==> src/rtl/alu_issue_sched.sv <==
// ---------------------------------------------------------------------------
// alu_issue_sched
//
// Issue scheduler for the shared ALU. NREQ reservation-station slices each
// present at most one ready entry. The oldest entry is chosen by inst_num,
// using wrap-safe 32-bit ordering. The chosen entry is loaded into a one-deep
// issue stage that feeds the ALU.
//
// Handshake (valid/ready): the stage accepts a new entry when at least one req
// is high, the stage is empty or the ALU is taking the current packet
// (alu_ready), and no flush is active. An accepted entry is signalled by a
// one-hot grant in the same cycle. The requester must drop or replace that
// entry in the following cycle. The issued packet is held, with all issue
// outputs stable, while issue_valid=1 and alu_ready=0.
//
// Optional build macro: ISSUE_STARVE_GUARD_EN
//   When defined, each requester has a saturating wait counter. A requester
//   whose counter reaches STARVE_LIMIT wins ahead of age order; if several
//   are starved, the lowest index wins. When the macro is undefined, no
//   counters exist and selection is purely oldest-first.
//
// Ports
//   clk            : rising-edge clock
//   reset          : asynchronous, active-high; clears all state
//   exception_sig  : synchronous flush
//   mret_sig       : synchronous flush
//   req            : requester i holds a ready entry
//   req_inst_num   : inst_num of requester i, packed {i=NREQ-1..0}
//   req_payload    : packet of requester i, packed {i=NREQ-1..0}
//   grant          : one-hot; entry of requester i is consumed this cycle
//   issue_valid    : issue stage holds a packet (also the stage FSM state)
//   issue_inst_num : inst_num of the issued packet
//   issue_payload  : packet to the ALU
//   issue_src      : index of the winning requester
//   alu_ready      : ALU accepts the issued packet this cycle
// ---------------------------------------------------------------------------
module alu_issue_sched #(
    parameter int NREQ         = 4,
    parameter int PW           = 127,
    parameter int STARVE_LIMIT = 15,
    localparam int SW          = (NREQ > 1) ? $clog2(NREQ) : 1
) (
    input  logic                 clk,
    input  logic                 reset,
    input  logic                 exception_sig,
    input  logic                 mret_sig,
    input  logic [NREQ-1:0]      req,
    input  logic [NREQ*32-1:0]   req_inst_num,
    input  logic [NREQ*PW-1:0]   req_payload,
    output logic [NREQ-1:0]      grant,
    output logic                 issue_valid,
    output logic [31:0]          issue_inst_num,
    output logic [PW-1:0]        issue_payload,
    output logic [SW-1:0]        issue_src,
    input  logic                 alu_ready
);

    localparam logic [0:0] ST_EMPTY = 1'b0;
    localparam logic [0:0] ST_FULL  = 1'b1;

    if (NREQ < 2 || NREQ > 8 || STARVE_LIMIT < 1) begin : g_param_check
        $error("alu_issue_sched: NREQ must be 2..8 and STARVE_LIMIT >= 1");
    end

    logic [0:0]      r_state;
    logic [31:0]     r_inst_num;
    logic [PW-1:0]   r_payload;
    logic [SW-1:0]   r_src;

    logic            w_flush;
    logic            w_accept;
    logic [NREQ-1:0] w_starved;
    logic            w_found;
    logic            w_best_starved;
    logic [SW-1:0]   w_win;
    logic [31:0]     w_best_inst;
    logic [31:0]     w_diff;

    assign w_flush  = exception_sig | mret_sig;
    // Reset gating keeps grant low while reset is held, even if req is high.
    assign w_accept = (|req) && ((r_state == ST_EMPTY) || alu_ready) && !w_flush && !reset;

`ifdef ISSUE_STARVE_GUARD_EN
    localparam int CW = ($clog2(STARVE_LIMIT + 1) > 4) ? $clog2(STARVE_LIMIT + 1) : 4;
    logic [CW-1:0] r_wait [NREQ];

    always_ff @(posedge clk or posedge reset) begin
        if (reset) begin
            for (int i = 0; i < NREQ; i++) r_wait[i] <= '0;
        end else begin
            for (int i = 0; i < NREQ; i++) begin
                if (w_flush || !req[i] || grant[i]) begin
                    r_wait[i] <= '0;
                end else if (r_wait[i] != CW'(STARVE_LIMIT)) begin
                    r_wait[i] <= r_wait[i] + 1'b1;
                end
            end
        end
    end

    always_comb begin
        w_starved = '0;
        for (int i = 0; i < NREQ; i++) w_starved[i] = (r_wait[i] == CW'(STARVE_LIMIT));
    end
`else
    assign w_starved = '0;
`endif

    // Linear scan in index order. A later requester replaces the current
    // best only when it is strictly better, so ties go to the lowest index.
    // A starved requester beats any non-starved one. Two starved requesters
    // never replace each other, so the lowest starved index wins.
    always_comb begin
        w_found        = 1'b0;
        w_best_starved = 1'b0;
        w_win          = '0;
        w_best_inst    = '0;
        w_diff         = '0;
        for (int i = 0; i < NREQ; i++) begin
            // Wrap-safe age compare: candidate older when (cand - best) < 0.
            w_diff = req_inst_num[i*32 +: 32] - w_best_inst;
            if (req[i]) begin
                if (!w_found
                    || (w_starved[i] && !w_best_starved)
                    || (!w_starved[i] && !w_best_starved && w_diff[31])) begin
                    w_found        = 1'b1;
                    w_win          = SW'(i);
                    w_best_inst    = req_inst_num[i*32 +: 32];
                    w_best_starved = w_starved[i];
                end
            end
        end
    end

    always_comb begin
        grant = '0;
        for (int i = 0; i < NREQ; i++) grant[i] = w_accept && (w_win == SW'(i));
    end

    // Stage FSM. Flush has priority, then a new accept, then draining.
    always_ff @(posedge clk or posedge reset) begin
        if (reset) begin
            r_state    <= ST_EMPTY;
            r_inst_num <= '0;
            r_payload  <= '0;
            r_src      <= '0;
        end else if (w_flush) begin
            r_state <= ST_EMPTY;
        end else if (w_accept) begin
            r_state    <= ST_FULL;
            r_inst_num <= w_best_inst;
            r_payload  <= req_payload[w_win*PW +: PW];
            r_src      <= w_win;
        end else if (r_state == ST_FULL && alu_ready) begin
            r_state <= ST_EMPTY;
        end
    end

    assign issue_valid    = (r_state == ST_FULL);
    assign issue_inst_num = r_inst_num;
    assign issue_payload  = r_payload;
    assign issue_src      = r_src;

endmodule

==> config.mk <==
export PLATFORM = ihp-sg13g2
export DESIGN_NAME = alu_issue_sched
export DESIGN_NICKNAME = d
export VERILOG_FILES = /design/src/rtl/alu_issue_sched.sv
export SDC_FILE = /design/constraint.sdc
export NUM_CORES = 1
export LEC_CHECK = 0
export ABC_AREA = 1
export BUFFER_PORTS_ARGS = -buffer_cell sg13g2_buf_2
export CAP_MARGIN = 20
export CORE_ASPECT_RATIO = 0.6
export CORE_MARGIN = 24
export CORE_UTILIZATION = 54
export DETAILED_ROUTE_END_ITERATION = 16
export PLACE_DENSITY = 0.86
export SYNTH_ARGS = -nofsm -noshare
export SYNTH_HDL_FRONTEND = slang
export SYNTH_SLANG_ARGS = --single-unit
==> constraint.sdc <==
create_clock -name clk -period 12.2 [get_ports clk]
set_input_delay 2.44 -clock clk [delete_from_list [all_inputs] [get_ports clk]]
set_output_delay 2.44 -clock clk [all_outputs]
set_load 0.03 [all_outputs]
# [Yosys cells after proc, flatten, opt, wreduce, memory -nomap -nowiden]
# Index checks and enable logic that the tools add are counted.
# Widths: inputs -> output; s select.
[totals] input_bits=645 word_cells=57 output_inout_bits=166 register_bits=162
[classes] reduce_logical=21 multipliers=1 shifts=1 eq_ne=3 bitwise_logic=3 n_addsub=3 n_mux=21
[op_table] op="$shiftx 508x10->127" n=1
[op_table] op="$mux 32" n=7
[op_table] op="$sub 32x32->32" n=3
[op_table] op="$mux 1" n=10
[op_table] op="$mul 2x7->9 const B" n=1
[op_table] op="$logic_and 1x1->1" n=8
[op_table] op="$mux 2" n=4
[op_table] op="$logic_not 1->1" n=5
[op_table] op="$eq 2x2->1 const B" n=2
[op_table] op="$logic_or 1x1->1" n=4
[op_table] op="$reduce_or 4->1" n=1
[op_table] op="$reduce_bool 3->1" n=1
[op_table] op="$eq 2x1->1 const B" n=1
[op_table] op="$logic_not 2->1" n=1
[op_table] op="$not 1->1" n=2
[op_table] op="$reduce_and 2->1" n=1
[op_table] op="$or 1x1->1" n=1

# [Longest topological paths before layout]
# Gate-level depths: netlist of run 1.
[logic_depth] word_depth=15 mapped_depth=69

# [Worst setup path before layout of run 1]
# OpenSTA, ideal clock, no wires.
[synth_timing] path_type="input port to output port" startpoint="in req[0]" endpoint="out grant[3]" n_path_buf=16 slack_ns=3.311 cell_stages=53 arrival_time_ns=6.449 cell_sequence="buf_8 -> buf_16 -> buf_16 -> nand2_2 -> xnor2_1 -> nor4_2 -> nand3b_1 -> nor3_2 -> and2_1 -> nand2_2 -> nand2_1 -> nand2_2 -> nand3_1 -> buf_8 -> nand2_2 -> buf_8 -> buf_16 -> buf_8 -> (+17 left out) -> nor4_2 -> nand3b_1 -> nor2_1 -> nand2_2 -> nand2_1 -> nand2_1 -> nand2_2 -> nand2_2 -> nand2_1 -> nand2_1 -> nand3_1 -> nand2_2 -> buf_8 -> buf_16 -> buf_16 -> buf_16 -> buf_8 -> nor2b_1"
[synth_via] elab_chain_cells=15 word_cells_on_any_way=31 classes_between="add/sub: 3; eq/ne: 1; mux: 16; reduce/logical: 11"
[synth_rtl] item="from (decl)" line_no="47" source="input logic [NREQ-1:0] req,"
[synth_rtl] item="$mux 32 or $mux 1 (tied branches)" line_no="122" source="if (req[i]) begin"
[synth_rtl] item="$sub 32x32->32 or $logic_not 1->1 (tied branches)" line_no="121, 123"
[synth_rtl] item="$logic_or 1x1->1" line_no="125" source="|| (!w_starved[i] && !w_best_starved && w_diff[31])) begin"
[synth_rtl] item="$mux 32 or $mux 1 (tied branches)" line_no="123" source="if (!w_found"
[synth_rtl] item="$mux 32 or $mux 1 (tied branches)" line_no="122"
[synth_rtl] item="$sub 32x32->32 or $logic_not 1->1 (tied branches)" line_no="121, 123"
[synth_rtl] item="$logic_or 1x1->1" line_no="125"
[synth_rtl] item="$mux 32 or $mux 1 (tied branches)" line_no="123"
[synth_rtl] item="$mux 32 or $mux 1 (tied branches)" line_no="122"
[synth_rtl] item="$sub 32x32->32 or $logic_not 1->1 (tied branches)" line_no="121, 123"
[synth_rtl] item="$logic_or 1x1->1" line_no="125"
[synth_rtl] item="$mux 2" line_no="123"
[synth_rtl] item="$mux 2" line_no="122"
[synth_rtl] item="$eq 2x2->1" line_no="137" source="for (int i = 0; i < NREQ; i++) grant[i] = w_accept && (w_win == SW'(i));"
[synth_rtl] item="$logic_and 1x1->1 (*)" line_no="137"
[synth_rtl] item="to (decl)" line_no="50" source="output logic [NREQ-1:0] grant,"
# Mark *: on every way between the ends. The rest lies on a longest branch, timed or not.

# [Worst setup path after layout of run 1]
# Ends and elaborated chain as after synthesis.

==> metrics.md, run 1 <==
| Metric | Value |
|---|---|
| Initial antenna violation count | `0` |
| Final Skew | `11.2 ps` |
| Lkg Pwr | `1110 nW` |
| Ys Warns | `1` |
| Sequential share of the synthesized area | `29.3%` |
| Final ANT Viol Nets | `0` |
| Setup WS pre-CTS | `1370 ps` |
| Vias/cell | `6.33` |
| Reg clk slew, reported paths | `20 ps` |
| ANT cells | `0` |
| CP Depth | `53` |
| Core area | `0.0492 mm²` |
| CP Data Required Time | `9760 ps` |
| Tcrit/Tclk final | `90.2%` |
| PD cells | `74.2 mW/mm²` |
| Max Root-Sink Buffers | `3` |
| Hold-fix buffers, CTS | `0` |
| Number of synthesized register bits | `162` |
| Critical path's top delay family | `simple AND/OR/NAND/NOR gates` |
| Clk sinks | `162` |
| GR peak layer | `Metal2` |
| Min Tclk post-route | `11010 ps` |
| Row cnt | `45` |
| WP buf/inv | `16` |
| FILL cells | `2410` |
| Final setup fails | `0` |
| Synthesized area | `0.0271 mm²` |
| Drt initial violations | `1616` |
| Routed vias | `20203` |
| Die area | `0.0747 mm²` |
| Synthesized area per cell | `12.1 µm²` |
| Final Hold Vio Count | `0` |
| Metal2 GRT Util | `42.1%` |
| Max frequency | `90.8 MHz` |
| DIE WIDTH | `337 µm` |
| Layout cell share with drive strength beyond 1 | `30.0%` |
| Metal3 track demand over resource | `28.6%` |
| DRT Pass-1 Iters | `5` |
| # nets final | `3838` |
| Slew of the pin with the lowest slew margin | `463 ps` |
| Synthesized instance count | `2234` |
| RSZ-0062 raised after global routing | `no` |
| Routing usage on Metal4 | `1.23%` |
| Starting Density | `55.1%` |
| Largest net degree at the start of global routing | `17` |
| TNS Setup | `0 ps` |
| Post-CTS setup buffer count | `0` |
| Post-CTS resize count | `0` |
| All-layer global routing usage | `17.7%` |
| Io pins | `811` |
| Final WS setup | `1190 ps` |
| # DRC | `0` |
| Worst-path fanout max | `8` |
| Sequential cell area | `0.00794 mm²` |
| Worst Reg-to-Reg Cells | `13` |
| Mapped Nets | `2879` |
| Crit start category | `primary input` |
| Worst setup EP type | `output port` |
| First-pass GRT wire length | `148000 µm` |
| Most used cell, CP | `buf_1` |
| Clock Latency Late Sink | `290 ps` |
| Hold WS | `298 ps` |
| Detailed placer's ending HPWL | `92400 µm` |
| Hold Path Class | `reg -> reg` |
| Max-fanout violation count | `1` |
| Result of the run | `complete, but fails checks` |
| GPL Wtd Cong | `0.683` |
| Failing checks | `max-fanout violations` |
| Area Overhead vs Synth | `30.7%` |
| Port Buffers | `810` |
| CTS tree | `built` |
| Worst Path Class, Setup | `in -> out` |
| Worst rel slew slack | `81.5%` |
| Root buf cell | `buf_16` |
| Hold path depth | `2` |
| Wire length per cell | `33.4 µm` |
| Tap Cells | `0` |
| WL final | `107000 µm` |
| Crit-path slowest cell | `nand3_1` |
| Final Max Tran Viols | `0` |
| Yosys cell types | `34` |
| Gr ovfl total | `0` |
| Max cap viols | `0` |
| Die Ht | `221 µm` |
| Slowest stage delay, CP | `280 ps` |
| Vias in the first global route | `19196` |
| Multi-input gate area | `0.0152 mm²` |
| CTS buffer count | `49` |
| Critical Path AT | `8570 ps` |
| H-tree depth | `5` |
| Maximum VDD drop | `0.00281 V` |
[routing by layer]
| layer | share of wire (%) | wire length, µm | vias up |
|---|---|---|---|
| Metal5 | 0.90 | 963 | - |
| Metal4 | 8.3 | 8880 | 46 |
| Metal3 | 44 | 47100 | 1274 |
| Metal1 | - | - | 9483 |
| Metal2 | 47 | 49700 | 9400 |
[sequential cells by signal, summed over array words and instances, names as in the netlist]
signal and flops:
issue_payload 127, issue_src 2, issue_valid 1, issue_inst_num 32
[where the power goes]
group	switching [mW]	internal, mW
clock	0.217	0.582
sequential	0.0609	0.902
combinational	0.566	0.295
[worst paths after layout]
check	slack, ps	start	endpoint
worst min register to register	300	issue_inst_num[3]$_DFFE_PP0P_	issue_inst_num[3]$_DFFE_PP0P_
worst min-delay path	300	issue_inst_num[3]$_DFFE_PP0P_	issue_inst_num[3]$_DFFE_PP0P_
worst max register to register	9850	issue_valid$_DFFE_PP0P_	issue_payload[106]$_DFFE_PP0P_
worst max-delay path	1190	req[0]	grant[3]
max in group asynchronous	8540	reset	issue_payload[112]$_DFFE_PP0P_
min in group asynchronous	2470	reset	issue_payload[44]$_DFFE_PP0P_
[worst register-to-register path, stage by stage, from the launching register on]
cell	delay (ps)
dfrbpq_1	170
nor2b_1	80
nor4_1	270
o21ai_1	290
inv_1	100
buf_1	200
buf_1	230
buf_1	150
buf_1	160
buf_1	180
buf_1	180
nand2_1	100
nor2_1	70
nor2_1	40
[synth_stat cells]
cell type        n  area, µm²
nand2_1        426       3090
nor2_1         415       3010
nand3_1        407       3690
dfrbpq_1       162       7940
o21ai_1        138       1250
nand4_1        129       1400
inv_1          122        664
a21oi_1         64        581
nor2_2          64        697
buf_4           48        697
buf_8           39        920
buf_1           29        210
dlygate4sd2_1   29        421
buf_16          20        907
nand2_2         19        207
a22oi_1         17        184
buf_2           15        136
nor2b_1         12        109
nor3_1          12        109
or2_1           11       99.8
nand2b_1        10       90.7
and2_1           7       63.5
nor3_2           7        114
a21o_1           5       63.5
nand3b_1         5       63.5
nor4_2           5        109
xnor2_1          4       58.1
xor2_1           3       43.5
a21oi_2          2       29.0
a221oi_1         2       29.0
mux2_1           2       36.3
nor4_1           2       21.8
inv_2            1       7.26
inv_8            1       18.1
[stage by stage]
step	total power, mW	instances	utilization, %	instance area, µm²
after CTS	2.61	3193	72.0	35400
after floorplan	1.54	2234	-	27100
after global routing	2.72	3193	72.0	35400
after global placement	1.78	3142	67.4	33200
after detailed placement	1.80	3142	67.4	33200
final	2.62	3193	72.0	35400
[cells in the final DEF (no fill, tap or decap)]
cell type / count
nor3_2: 7
inv_1: 124
a21o_1: 5
buf_16: 49
buf_2: 810
o21ai_1: 138
nand2_1: 426
mux2_1: 2
a221oi_1: 2
nand3_1: 407
nand2b_1: 10
nand4_1: 129
and2_1: 7
nor4_2: 5
inv_8: 1
or2_1: 11
nor3_1: 12
dfrbpq_1: 162
nor2_1: 415
inv_2: 1
xnor2_1: 4
nor2b_1: 12
nand3b_1: 5
nand2_2: 19
a22oi_1: 17
xor2_1: 3
a21oi_2: 2
nor2_2: 64
nor4_1: 2
a21oi_1: 64
buf_1: 278
[cell families after synthesis]
group	Yosys count	share of synthesized area, %
AND/OR/NAND/NOR	1531	47.6
buffers and inverters	304	14.7
AO/OA/AOI/OAI	228	7.90
flip-flops	162	29.3
XOR/XNOR	7	0.375
multiplexers	2	0.134
[final cells by class]
type                            count  share of cell area (%)
Multi-Input combinational cell   1768                    42.8
Timing Repair Buffer             1088                    26.5
Sequential cell                   162                    22.4
Clock buffer                       49                    6.28
Inverter                          124                    1.95
Clock inverter                      2                  0.0308
No activity file was read; power rests on OpenSTA's default activity.
==> run 2, diff against run 1 <==
- CORE_UTILIZATION: 54 -> 45
- PLACE_DENSITY: 0.86 -> 0.76
- clock period: 12.2 -> 9.1 ns (I/O delays scaled with it)
==> run 2 against run 1 <==
Against the previous run: the run still ends with max-fanout violations unresolved; sequential share of layout area about the same; total power is 34% higher; sequential cell count unchanged; sequential power grew 34%; register-to-register slack worse by 3300 ps; largest power group unchanged.
==> metrics.md, run 2 (synthesis results as in run 1) <==
| Metric | Value |
|---|---|
| Result of the run | `complete, but fails checks (unchanged)` |
| Failing checks | `max-fanout violations (unchanged)` |
| Wire length per cell | `35.0 µm (was 33.4 µm)` |
| Clock Latency Late Sink | `290 ps (about the same)` |
| Crit-path slowest cell | `buf_1 (was nand3_1)` |
| Worst Reg-to-Reg Cells | `13 (unchanged)` |
| Worst r2r src | `issue_valid$_DFFE_PP0P_ (unchanged)` |
| Fin cells | `3197 (was 3193)` |
| DP Cell Count | `3143 (was 3142)` |
| GPL Wtd Cong | `0.650 (was 0.683)` |
| Routed vias | `20206 (was 20203)` |
| Worst Min Path Start | `issue_inst_num[24]$_DFFE_PP0P_ (was issue_inst_num[3]$_DFFE_PP0P_)` |
| Final ANT Viol Nets | `0 (unchanged)` |
| R2R Path End | `issue_payload[86]$_DFFE_PP0P_ (was issue_payload[106]$_DFFE_PP0P_)` |
| Number of flip-flops in the largest register | `127 (unchanged)` |
| Max frequency | `117 MHz` |
| DRT Pass-1 Iters | `5 (unchanged)` |
| Die area | `0.0868 mm² (was 0.0747 mm²)` |
| Hold EP | `issue_inst_num[24]$_DFFE_PP0P_ (was issue_inst_num[3]$_DFFE_PP0P_)` |
| Tap Cells | `0 (unchanged)` |
| Worst Path Class, Setup | `in -> out (unchanged)` |
| WL final | `112000 µm (was 107000 µm)` |
| Final Max Tran Viols | `0 (unchanged)` |
| Max-fanout violation count | `1 (unchanged)` |
| Hold Path Class | `reg -> reg (unchanged)` |
| All-layer global routing usage | `16.1% (was 17.7%)` |
| Max Root-Sink Buffers | `3 (unchanged)` |
| Core area | `0.0586 mm² (was 0.0492 mm²)` |
| Setup WS pre-CTS | `162 ps (was 1370 ps)` |
| Most used cell, CP | `nand2_1 (was buf_1)` |
| Starting Density | `46.2% (was 55.1%)` |
| CP Data Required Time | `7280 ps (was 9760 ps)` |
| Row cnt | `49 (was 45)` |
| Area Overhead vs Synth | `30.9% (was 30.7%)` |
| Crit start category | `primary input (unchanged)` |
| Util after Layout | `60.5% (was 72.0%)` |
| Final Hold Vio Count | `0 (unchanged)` |
| Initial antenna violation count | `0 (unchanged)` |
| Worst-path fanout max | `8 (unchanged)` |
| Port Buffers | `810 (unchanged)` |
| Wire length on Metal4 | `9160 µm (was 8880 µm)` |
| Vias in the first global route | `19324 (was 19196)` |
| Final Skew | `9.67 ps (was 11.2 ps)` |
| PD cells | `99.6 mW/mm² (was 74.2 mW/mm²)` |
| Max cap viols | `0 (unchanged)` |
| Tcrit/Tclk final | `94.2%` |
| Largest net degree at the start of global routing | `17 (unchanged)` |
| R2R setup slack | `6500 ps (was 9850 ps)` |
| Final WS setup | `529 ps (was 1190 ps)` |
| Detailed placer's ending HPWL | `98700 µm (was 92400 µm)` |
| Most common cell after layout, fill and taps aside | `buf_2 (unchanged)` |
| Worst rel slew slack | `82.1% (was 81.5%)` |
| Hold path depth | `2 (unchanged)` |
| Gr ovfl total | `0 (unchanged)` |
| PnR Total Power | `3.53 mW (was 2.62 mW)` |
| DIE WIDTH | `365 µm (was 337 µm)` |
| Slew of the pin with the lowest slew margin | `448 ps (was 463 ps)` |
| # nets final | `3842 (was 3838)` |
| Root buf cell | `buf_16 (unchanged)` |
| Metal2 WL | `57700 µm (was 49700 µm)` |
| First-pass GRT wire length | `156000 µm (was 148000 µm)` |
| Vias/cell | `6.32 (was 6.33)` |
| Min Tclk post-route | `8570 ps` |
| Io pins | `811 (unchanged)` |
| CTS tree | `built (unchanged)` |
| FILL cells | `3396 (was 2410)` |
| Clk sinks | `162 (unchanged)` |
| Final setup fails | `0 (unchanged)` |
| Die Ht | `238 µm (was 221 µm)` |
| TNS Setup | `0 ps (unchanged)` |
| Most frequent cells in the layout | `buf_2, nand2_1, nor2_1 (unchanged)` |
| Lkg Pwr | `1650 nW (was 1110 nW)` |
| H-tree depth | `5 (unchanged)` |
| Slowest stage delay, CP | `200 ps (was 280 ps)` |
| Maximum VDD drop | `0.00248 V (was 0.00281 V)` |
| Critical Path AT | `6750 ps (was 8570 ps)` |
| CTS buffer count | `49 (unchanged)` |
| Reg clk slew, reported paths | `20 ps (about the same)` |
| CP Launch Point | `req[0] (unchanged)` |
| RSZ-0062 raised after global routing | `no (unchanged)` |
| Routed wl Metal3 | `44700 µm (was 47100 µm)` |
| Layout cell share with drive strength beyond 1 | `30.2% (was 30.0%)` |
| # DRC | `0 (unchanged)` |
| ANT cells | `0 (unchanged)` |
| Worst setup EP type | `output port (unchanged)` |
| Drt initial violations | `2073 (was 1616)` |
run 2: cell types whose count changed in the layout (fill, tap and decap cells not counted):
cell | previous run | this run
buf_4 | 0 | 1
buf_2 | 810 | 818
buf_1 | 278 | 273
run 2: area by class of cell:
class                      instances  area [µm²]  share of cell area (%)
sequential                       162        7940                    22.4
inverter                         124         689                    1.95
clock buffer                      49        2220                    6.27
multi-input combinational       1768       15200                    42.8
timing repair buffer            1092        9420                    26.6
clock inverter                     2        10.9                  0.0307
run 2: per-layer routing:
layer   global-route usage (%)  vias up  part of all wire, %
Metal4                    1.54       48                  8.2
Metal2                    40.8     9493                   52
Metal3                    23.8     1171                   40
Metal5                       0        -                 0.33
Metal1                       -     9494                    -
run 2: power breakdown:
| group | internal (mW) | switching (mW) | total [mW] |
|---|---|---|---|
| sequential | 1.21 | 0.0753 | 1.29 |
| combinational | 0.398 | 0.763 | 1.16 |
| clock | 0.780 | 0.300 | 1.08 |
| total | 2.39 | 1.14 | 3.53 |
run 2: through the flow:
stage | area (µm²) | hold slack, ps
after floorplan | 27100 | 367
after global placement | 33200 | 290
after detailed placement | 33200 | 289
after CTS | 35400 | 298
after global routing | 35400 | 310
final | 35400 | 297
run 2: worst max path at each step:
stage	end	slack, ps	depth (start not counted)
final	grant[1]	530	47
after global routing	grant[1]	50	48
after CTS	grant[1]	140	47
after detailed placement	grant[1]	160	48
after global placement	grant[1]	470	48
after floorplan	grant[3]	1450	53
run 2: critical path, delay by kind of cell:
kind / cells / cell delay, ps
buf+inv: 11 / 1420
compound gates: 3 / 340
simple gates: 33 / 3160
run 2: timing repair:
action | 4_1_cts | 5_1_grt
hold buffers | 0 | 0
setup endpoints to repair | 0 | 4
gates resized for setup | 0 | 6
setup buffers | 0 | 3
